$ cat config.mk
export PLATFORM = asap7
export DESIGN_NAME = add_sub
export DESIGN_NICKNAME = d
export VERILOG_FILES = /design/src/rtl/add_sub.sv
export SDC_FILE = /design/constraint.sdc
export NUM_CORES = 1
export LEC_CHECK = 0
export ABC_AREA = 1
export BUFFER_PORTS_ARGS = -buffer_cell BUFx3_ASAP7_75t_R
export CORE_UTILIZATION = 55
export CORNER = TC
export DETAILED_ROUTE_END_ITERATION = 8
export PLACE_DENSITY_LB_ADDON = 0.3
export SLEW_MARGIN = 20
export SYNTH_ARGS = -nofsm -noshare
export SYNTH_HDL_FRONTEND = slang
export SYNTH_SLANG_ARGS = --single-unit
export TNS_END_PERCENT = 50
$ cat constraint.sdc
# times in ps, capacitances in fF
create_clock -name CLK -period 610 [get_ports CLK]
set_input_delay 61 -clock CLK [delete_from_list [all_inputs] [get_ports CLK]]
set_output_delay 61 -clock CLK [all_outputs]
set_load 2 [all_outputs]
$ cat src/rtl/add_sub.sv
// WIDTH-bit adder/subtractor sharing one adder for a+b and a-b, with combinational flags
// and a one-cycle registered copy of the result and flags.
module add_sub #(
  parameter int unsigned WIDTH = 32
) (
  input  logic             CLK,
  input  logic             RST_N,
  input  logic             is_sub,
  input  logic [WIDTH-1:0] a,
  input  logic [WIDTH-1:0] b,
  output logic [WIDTH-1:0] out,
  output logic             carry,
  output logic             overflow,
  output logic             zero,
  output logic             negative,
  output logic [WIDTH-1:0] out_q,
  output logic [3:0]       flags_q
);

  logic [WIDTH-1:0] bx;
  logic [WIDTH:0]   sum;

  // Subtraction reuses the adder as a + ~b + 1; carry-out then means "no borrow".
  always_comb begin
    bx       = b ^ {WIDTH{is_sub}};
    sum      = {1'b0, a} + {1'b0, bx} + {{WIDTH{1'b0}}, is_sub};
    out      = sum[WIDTH-1:0];
    carry    = sum[WIDTH];
    overflow = (a[WIDTH-1] == bx[WIDTH-1]) && (out[WIDTH-1] != a[WIDTH-1]);
    zero     = (out == '0);
    negative = out[WIDTH-1];
  end

  always_ff @(posedge CLK or negedge RST_N) begin
    if (!RST_N) begin
      out_q   <= '0;
      flags_q <= 4'b0000;
    end else begin
      out_q   <= out;
      flags_q <= {carry, overflow, zero, negative};
    end
  end

endmodule

=== Yosys cells after proc, flatten, opt, wreduce, memory -nomap -nowiden ===
Index checks and enable logic that the tools add are counted.

* Register bits: 36
* Bits in latches: 0
* Memory bits (writable): 0
* ROM bits: 0
* Input bits: 67
* Output and inout port bits: 72
* Logic and storage cells: 9
* Memories kept: 0

* $add $sub $neg: 2
* Multipliers: 0
* Div/mod/pow operators: 0
* Order comparisons: 0
* Eq/ne operators: 2
* Shift-type cells: 0
* Multiplexer cells: 0
* Bitwise operators: 1
* Reduce and logical (&&, ||, !) cells: 2

{| class="wikitable"
|+ Operator list
! cell !! number
|-
| $add A32 B32 Y33 || 1
|-
| $add A33 B1 Y33 || 1
|-
| $logic_not A32 Y1 || 1
|-
| $xor A32 B32 Y32 || 1
|-
| $eq A1 B1 Y1 || 1
|-
| $logic_and A1 B1 Y1 || 1
|-
| $ne A1 B1 Y1 || 1
|}

=== Longest topological paths before layout ===
Gate-level depths: netlist of the first run.

* Depth after elaboration: 5
* Mapped depth: 17
* Depth with buffers taken out: 16

=== Worst setup path after synthesis of the first run ===
No wires, ideal clock.

* Kind: input to output
* Start: input port is_sub
* End: output port zero
* Data arrival time: 411.8 ps
* Data required time: 549.0 ps
* Path slack: 137.2 ps
* Stages on the path: 16
* Buffers on the path: 2
* Path through: BUFx12f > BUFx12f > XOR2x2 > FAx1 > INVx1 > NAND3x1 > OAI21x1 > AOI21x1 > OAI21x1 > AND2x4 > NAND2x1 > NAND2x1 > XOR2x2 > NOR2x2 > NAND2x2 > NOR3x2

* Word-level cells in the longest chain between the ends: 4

{| class="wikitable"
|+ RTL lines
! item !! line !! text
|-
| start: declaration || 8 || <nowiki>input logic is_sub,</nowiki>
|-
| $xor A32 B32 Y32 || 25 || <nowiki>bx = b ^ {WIDTH{is_sub}};</nowiki>
|-
| $add A32 B32 Y33 || 26 || <nowiki>sum = {1'b0, a} + {1'b0, bx} + {{WIDTH{1'b0}}, is_sub};</nowiki>
|-
| $add A33 B1 Y33 (*) || 26 ||
|-
| named net out[26] || 11 || <nowiki>output logic [WIDTH-1:0] out,</nowiki>
|-
| $logic_not A32 Y1 (*) || 30 || <nowiki>zero = (out == '0);</nowiki>
|-
| end: declaration || 14 || <nowiki>output logic zero,</nowiki>
|}

Mark *: on every way through the listed nets, which the timed path passes. The rest lies on a longest branch.

=== Final worst setup path of the first run ===
* Start: input port is_sub
* End: output port zero

* Word-level cells in the longest chain between the ends: 4

{| class="wikitable"
|+ RTL lines
! item !! line
|-
| $xor A32 B32 Y32 || 25
|-
| $add A32 B32 Y33 || 26
|-
| $add A33 B1 Y33 (*) || 26
|-
| $logic_not A32 Y1 (*) || 30
|}

Every way passes the cells marked *; elsewhere a longest branch is shown, timed or not.

==> results_dict.tcl, run 1 <==
set metrics [dict create \
    power_frac_comb 0.682 \
    grtUsagem4 0.0207 \
    synth-seq-cells 35 \
    antenna_left 0 \
    wire_per_inst_um 1.53 \
    vias_per_cell 5.86 \
    multi_input_area_um2 49.7 \
    routabilityCongestion 0.566 \
    grt_use_m3 0.181 \
    cp_slowest_stage_delay_ps 47 \
    grt_max_degree 36 \
    yosysSeqAreaShare 0.191 \
    grt_util_all_layers 0.0924 \
    dp_hpwl_um 1230 \
    drive_gt1_frac 0.397 \
    cts_setup_buffers 0 \
    cts_hold_buf 0 \
    row_count 41 \
    internal-power_mw 0.248 \
    yosysTopAreaCellShare 0.191 \
    synth_commonest_cells "INVx1, NAND2x1, OAI21x1, NOR2x1, XOR2x2" \
    ys.flop_type "DFFASRHQNx1" \
    outcome "complete, no violations" \
    setup_violations 0 \
    grt_first_pass_wirelength_um 2190 \
    power_density_nw_per_um2 5190 \
    critical_path_class "in2out" \
    n_antenna_cell 0 \
    hold_class "in2async" \
    cts_tree "done" \
    drcViolationCount 0 \
    max_slew.worst_pin.slew_ps 107 \
    synthTopCellsByArea "DFFASRHQNx1, XOR2x2, OAI21x1" \
    drv_slew 0 \
    switching_power_mw 0.195 \
    tns_ps 0 \
    p_clk_frac 0.107 \
    arrival_ps 478 \
    grt_setup_unrepaired "false" \
    slowest_stage "XNOR2x2" \
    grt_pass1_vias 4910 \
    path_cells "BUFx3 -> BUFx6f -> XOR2x2 -> XNOR2x2 -> NOR2x1 -> AND2x2 -> INVx1 -> OA21x2 -> NOR2x2 -> NOR2x1 -> NAND2x1 -> OAI21x1 -> NAND2x2 -> NOR2x2 -> NAND2x2 -> NOR3x2 -> BUFx3" \
    worst_setup_path_start_kind "input pin" \
    min_period_ps 539 \
    io_buffer_count 138 \
    numCtsBuffers 5 \
    path_clk_slew_ps 20 \
    cts_num_sinks 35 \
    dieArea_um2 175 \
    wirelength_um 1280 \
    relSlewSlack 0.665 \
    critPathRequiredTime_ps 549 \
    cp_max_fo 21 \
    drtPass1Iterations 4 \
    fin_ws_ps 70.9 \
    die_x_um 13.2 \
    clock_path_buffers 2 \
    top_usage_layer "M2" \
    synthMostInstantiatedCell "INVx1" \
    syn_area_um2 69.5 \
    clock-root-buffer "BUFx4" \
    irDropWorstVdd_uv 3630 \
    synth-async-reset-ratio 1.00 \
    place_ws_ps 73.2 \
    fillers 682 \
    die_y_um 13.2 \
    yosysWarnings 1 \
    yosysTopAreaCell "DFFASRHQNx1" \
    postCtsResizedCells 0 \
    period_share 0.884 \
    gr-usage-m2 0.220 \
    syn_inst 576 \
    ys_types 30 \
    avgSynthCellArea_um2 0.121 \
    ff_latch_area_um2 13.3 \
    drt_iter0_drc 44 \
    report.final.hold_viol_count 0 \
    grt_overflow 0 \
    start_util 0.562 \
    nNetsFinal 818 \
    ios 139 \
    cap_violations 0 \
    cts_max_level 2 \
    fmax_ghz 1.85 \
    leakagePower_nw 60.8 \
    p_seq_frac 0.211 \
    sw_frac_of_total 0.440 \
    synthToLayoutAreaGrowth_pct 22.8 \
    endpoint_kind "output port" \
    vias 4879 \
    coreArea_um2 124 \
]
## path summary, 6_finish.rpt
kind,start,depth (start not counted),slack (ps),end
setup / recovery,is_sub,17,71,zero
max in group asynchronous,RST_N,1,565,out_q[2]
hold / removal,RST_N,1,13,flags_q[0]
min in group CLK,a[0],2,36,out_q[0]
## power groups by stage
stage / registers (mW) / logic [mW] / clock network, mW
3_5_place_dp: 0.0955 / 0.305 / 0
2_1_floorplan: 0.0945 / 0.214 / 0
3_3_place_gp: 0.0948 / 0.302 / 0
5_1_grt: 0.0945 / 0.317 / 0.0504
4_1_cts: 0.0937 / 0.305 / 0.0481
6_report: 0.0935 / 0.302 / 0.0474
## metal layers
layer	wire length, um	part of all wire
M3	604	0.47
M4	121	0.095
M6	0	0
M5	57	0.045
M2	493	0.39
M7	0	0
## layout make-up
| cell class | instances | share of cell area |
|---|---|---|
| clock buffer | 8 | 0.0109 |
| inverter | 120 | 0.0628 |
| multi-input combinational | 414 | 0.582 |
| sequential | 35 | 0.155 |
| tap | 82 | 0.0280 |
| tie | 35 | 0.0179 |
| timing repair buffer | 139 | 0.143 |
## flip-flops by register name (all words and copies together) (netlist names)
signal   count
flags_q      4
out_q       31
## kinds of logic (layout without fill, tap and decap cells)
family | count (synthesis) | after routing | synth area share
AOI/OAI and AO/OA | 119 | 119 | 0.195
xor gates and xnor gates | 83 | 83 | 0.195
adders and majority gates | 2 | 2 | 0.00482
buffers and inverters | 126 | 267 | 0.0943
DFF | 35 | 35 | 0.191
other | 1 | 35 | 0.000629
and+or+nand+nor | 210 | 210 | 0.320
## critical path: cells and delay by family
kind	cells	cell delay, ps
buf+inv	4	109
compound gates	2	45
simple gates	9	160
xor+xnor	2	94
## cells in the final DEF (no fill, tap or decap), drive strengths merged
| cell type | instances |
|---|---|
| XOR2 | 55 |
| MAJ | 1 |
| NOR3 | 6 |
| XNOR2 | 28 |
| AND3 | 2 |
| NAND2 | 86 |
| AOI21 | 43 |
| OAI21 | 57 |
| TIEHI | 35 |
| INV | 120 |
| AO32 | 1 |
| OA21 | 6 |
| AND2 | 29 |
| FA | 1 |
| AOI211 | 1 |
| AO21 | 11 |
| OR2 | 1 |
| DFFASRHQN | 35 |
| NOR2 | 74 |
| BUF | 147 |
| NAND3 | 12 |
## per-stage QoR
stage	instances	total power [mW]	util	hold WS, ps	area [um^2]
after floorplan	610	0.308	-	39.8	71.0
after global placement	825	0.396	0.682	76.1	84.4
after detailed placement	825	0.400	0.682	77.2	84.4
after CTS	833	0.447	0.690	16.4	85.4
after global routing	833	0.462	0.690	15.2	85.4
final	833	0.443	0.690	13.2	85.4
Power figures use the tool's default switching activity.
==> run 2, diff against run 1 <==
CORE_UTILIZATION = 30   (was 55)
==> results_dict.tcl, run 2 (synthesis gave the netlist of run 1 again) <==
set metrics [dict create \
    outcome "complete, no violations" \
    grt_max_degree 36 \
    clock_path_buffers 2 \
    vias 4736 \
    grt_first_pass_wirelength_um 2250 \
    synthToLayoutAreaGrowth_pct 23.9 \
    place_area_um2 85.3 \
    sw_frac_of_total 0.444 \
    irDropWorstVdd_uv 2120 \
    grt_pass1_vias 4637 \
    final_common_cell "BUFx3" \
    start_util 0.303 \
    final_cells 863 \
    n_antenna_cell 0 \
    cts_setup_buffers 0 \
    grt_util_all_layers 0.0582 \
    power_frac_comb 0.685 \
    dp.cells 855 \
    cts_hold_buf 0 \
    fmax_ghz 1.87 \
    slowest_stage "XOR2x2" \
    cp_max_fo 22 \
    path_cells "BUFx3 -> BUFx6f -> XOR2x2 -> NAND2x1 -> NAND2x2 -> NOR2x1 -> NAND2x2 -> NOR2x1 -> AND2x2 -> NAND2x2 -> INVx2 -> OAI21x1 -> NAND2x1 -> OAI21x1 -> NOR2x1 -> NAND3x2 -> NOR3x2 -> BUFx3" \
    cap_violations 0 \
    cts_tree "done" \
    drv_slew 0 \
    tns_ps 0 \
    drive_gt1_frac 0.397 \
    cp_slowest_stage_delay_ps 43 \
    drcViolationCount 0 \
    clock-root-buffer "BUFx4" \
    min_period_ps 535 \
    internal-power_mw 0.245 \
    largest_reg_flops 31 \
    critPathRequiredTime_ps 549 \
    grt_overflow 0 \
    cp-startpoint "is_sub" \
    die_y_um 17.2 \
    hold_class "in2async" \
    critical_path_class "in2out" \
    endpoint_kind "output port" \
    max_slew.worst_pin.slew_ps 114 \
    switching_power_mw 0.196 \
    row_count 56 \
    path_clk_slew_ps 21 \
    report.final.hold_viol_count 0 \
    drtPass1Iterations 3 \
    grt_setup_unrepaired "false" \
    postCtsResizedCells 0 \
    dp_hpwl_um 1340 \
    die_x_um 17.2 \
    largest_register "out_q" \
    period_share 0.878 \
    io_buffer_count 138 \
    cts_num_sinks 35 \
    routabilityCongestion 0.545 \
    arrival_ps 474 \
    cts_max_level 2 \
    wirelength_um 1390 \
    relSlewSlack 0.645 \
    wire_per_inst_um 1.61 \
    drt_iter0_drc 39 \
    leakagePower_nw 60.7 \
    antenna_left 0 \
    top_regs "out_q x31, flags_q x4" \
    coreArea_um2 229 \
    p_seq_frac 0.211 \
    ios 139 \
    worst_setup_path_start_kind "input pin" \
    nNetsFinal 818 \
    p_clk_frac 0.104 \
    power_density_nw_per_um2 5130 \
    mostFrequentLayoutCells "BUFx3, INVx1, NAND2x1" \
    vias_per_cell 5.49 \
    setup_violations 0 \
    finish.instance_area_um2 86.2 \
    numCtsBuffers 5 \
    fin_hold_ws_ps 11.9 \
    dieArea_um2 297 \
]
-- run 2: layout make-up --
type | count | area (um^2)
Clock buffer | 8 | 0.860
Inverter | 120 | 5.37
Multi-Input combinational cell | 414 | 49.7
Tie cell | 35 | 1.53
Fill cell | 1257 | 143
Sequential cell | 35 | 13.3
Timing Repair Buffer | 139 | 12.2
Tap cell | 112 | 3.27
-- run 2: final timing paths --
kind                         endpoint  slack [ps]  cells after the start
worst max-delay path             zero          75                     18
worst min-delay path       flags_q[0]          12                      1
max in group asynchronous    out_q[9]         563                      1
min in group CLK             out_q[0]          33                      2
-- run 2: through the flow --
stage	utilization	worst slack [ps]	total power, mW
after floorplan	-	137	0.308
final	0.376	74.7	0.442
after global placement	0.372	72.7	0.402
after detailed placement	0.372	71.1	0.403
after CTS	0.376	70.9	0.448
after global routing	0.376	53.4	0.463
-- run 2: layer usage --
| layer | track usage | vias to the layer above | routed length, um |
|---|---|---|---|
| M7 | 0 | - | 0 |
| M6 | 0 | 0 | 0 |
| M5 | 0.0195 | 0 | 63 |
| M4 | 0.0128 | 81 | 71 |
| M3 | 0.109 | 183 | 622 |
| M2 | 0.144 | 2438 | 632 |
| M1 | - | 2034 | - |
-- run 2: power groups by stage --
stage          logic, mW  clock network [mW]  registers [mW]
6_report           0.303              0.0461          0.0931
4_1_cts            0.308              0.0469          0.0932
3_5_place_dp       0.308                   0          0.0951
5_1_grt            0.320              0.0492          0.0940
2_1_floorplan      0.214                   0          0.0945
3_3_place_gp       0.307                   0          0.0950
-- run 2: worst max-delay path: cells and delay by family --
| family | cells | cell delay (ps) |
|---|---|---|
| xor gates and xnor gates | 1 | 43 |
| and+or+nand+nor | 11 | 227 |
| AOI/OAI and AO/OA | 2 | 25 |
| buffers and inverters | 4 | 105 |
==> run 3, diff against run 2 <==
clock period = 695 ps   (was 610 ps; I/O delays follow)
==> results_dict.tcl, run 3 (synthesis gave the netlist of run 1 again) <==
set metrics [dict create \
    wire_per_inst_um 1.64 \
    cts_max_level 2 \
    synthToLayoutAreaGrowth_pct 24.0 \
    io_buffer_count 138 \
    path_cells "BUFx3 -> BUFx3 -> XOR2x2 -> NAND2x1 -> NAND2x2 -> NOR2x1 -> NAND2x2 -> NOR2x1 -> AND2x2 -> NAND2x2 -> INVx2 -> OAI21x1 -> NAND2x1 -> OAI21x1 -> NOR2x1 -> NAND3x2 -> NOR3x2 -> BUFx3" \
    n_antenna_cell 0 \
    report.final.hold_viol_count 0 \
    internal-power_mw 0.218 \
    outcome "complete, no violations" \
    routabilityCongestion 0.549 \
    die_x_um 17.2 \
    dr_wl_m4_um 93 \
    grt_util_all_layers 0.0600 \
    cp_max_fo 25 \
    wl_m3_um 643 \
    power_density_nw_per_um2 4540 \
    cp_slowest_stage_delay_ps 53 \
    cap_violations 0 \
    p_seq_frac 0.209 \
    arrival_ps 502 \
    ios 139 \
    nNetsFinal 818 \
    largest_reg_flops 31 \
    relSlewSlack 0.663 \
    worst_setup_path_start_kind "input pin" \
    critPathRequiredTime_ps 626 \
    vias 4757 \
    power_frac_comb 0.678 \
    clock-root-buffer "BUFx4" \
    cts_tree "done" \
    top_regs "out_q x31, flags_q x4" \
    endpoint_kind "output port" \
    dp_hpwl_um 1350 \
    grt_first_pass_wirelength_um 2320 \
    postCtsResizedCells 0 \
    slowest_stage "BUFx3" \
    die_y_um 17.2 \
    setup_violations 0 \
    tns_ps 0 \
    cts_hold_buf 0 \
    dp.cells 855 \
    highest_layer "M5" \
    grt_overflow 0 \
    dieArea_um2 297 \
    clock_path_buffers 2 \
    final_common_cell "BUFx3" \
    drive_gt1_frac 0.397 \
    drv_slew 0 \
    vias_per_cell 5.51 \
    cts_num_sinks 35 \
    row_count 56 \
    wl_m2_um 622 \
    drcViolationCount 0 \
    grt_setup_unrepaired "false" \
    hold_class "in2async" \
    numCtsBuffers 5 \
    leakagePower_nw 60.8 \
    mostFrequentLayoutCells "BUFx3, INVx1, NAND2x1" \
    max_slew.worst_pin.slew_ps 108 \
    switching_power_mw 0.173 \
    largest_register "out_q" \
    coreArea_um2 229 \
    final_cells 863 \
    antenna_left 0 \
    grt_pass1_vias 4747 \
    period_share 0.822 \
    wirelength_um 1420 \
    drtPass1Iterations 4 \
    fmax_ghz 1.75 \
    cts_setup_buffers 0 \
    grt_max_degree 36 \
    drt_iter0_drc 41 \
    sw_frac_of_total 0.443 \
    cp-startpoint "is_sub" \
    start_util 0.303 \
    critical_path_class "in2out" \
    min_period_ps 571 \
    irDropWorstVdd_uv 1620 \
    p_clk_frac 0.113 \
    path_clk_slew_ps 23 \
]
[run 3: cell count changes in the layout (fill, tap and decap cells not counted)]
cell / before / now
BUFx6f: 1 / 0
BUFx8: 0 / 1
INVx3: 0 / 1
BUFx2: 2 / 0
BUFx3: 138 / 139
[run 3: area by class of cell]
class | count | area, um^2
inverters | 120 | 5.37
tie cells | 35 | 1.53
clock buffers | 7 | 0.889
fillers | 1252 | 143
multi-input cells | 414 | 49.7
well taps | 112 | 3.27
flip-flops and latches | 35 | 13.3
repair buffers | 139 | 12.2
clock inverters | 1 | 0.0729
[run 3: through the flow]
step                cell area (um^2)  power (mW)  hold slack [ps]  setup slack, ps  utilization
finish                          86.2       0.391             23.3              124        0.376
detailed placement              85.3       0.354             86.4              122        0.372
CTS                             86.2       0.397             22.7              122        0.376
global placement                85.3       0.353             87.0              129        0.372
global route                    86.2       0.411             20.3              104        0.376
floorplan                       71.0       0.270             48.3              205            -
[run 3: how the worst max path moves through the flow]
stage | endpoint | slack (ps) | cells past startpoint
after CTS | zero | 122 | 18
after global placement | zero | 129 | 18
after global routing | zero | 104 | 18
after floorplan | zero | 205 | 16
final | zero | 124 | 18
after detailed placement | zero | 122 | 18
[run 3: per-layer routing]
| metal | global-route usage | vias to the layer above |
|---|---|---|
| M4 | 0.0135 | 81 |
| M7 | 0 | - |
| M6 | 0 | 0 |
| M5 | 0.0191 | 0 |
| M2 | 0.149 | 2443 |
| M3 | 0.112 | 202 |
| M1 | - | 2031 |
[run 3: worst max-delay path: cells and delay by family]
| family | cells | cell delay [ps] |
|---|---|---|
| AOI/OAI and AO/OA | 2 | 25 |
| xor gates and xnor gates | 1 | 43 |
| buffers and inverters | 4 | 130 |
| and+or+nand+nor | 11 | 223 |
[run 3: power by group through the flow]
stage                     logic [mW]  registers (mW)  clock network [mW]
after floorplan                0.187          0.0829                   0
after global placement         0.270          0.0833                   0
after detailed placement       0.270          0.0834                   0
after CTS                      0.270          0.0818              0.0451
after global routing           0.281          0.0824              0.0474
final                          0.265          0.0816              0.0442
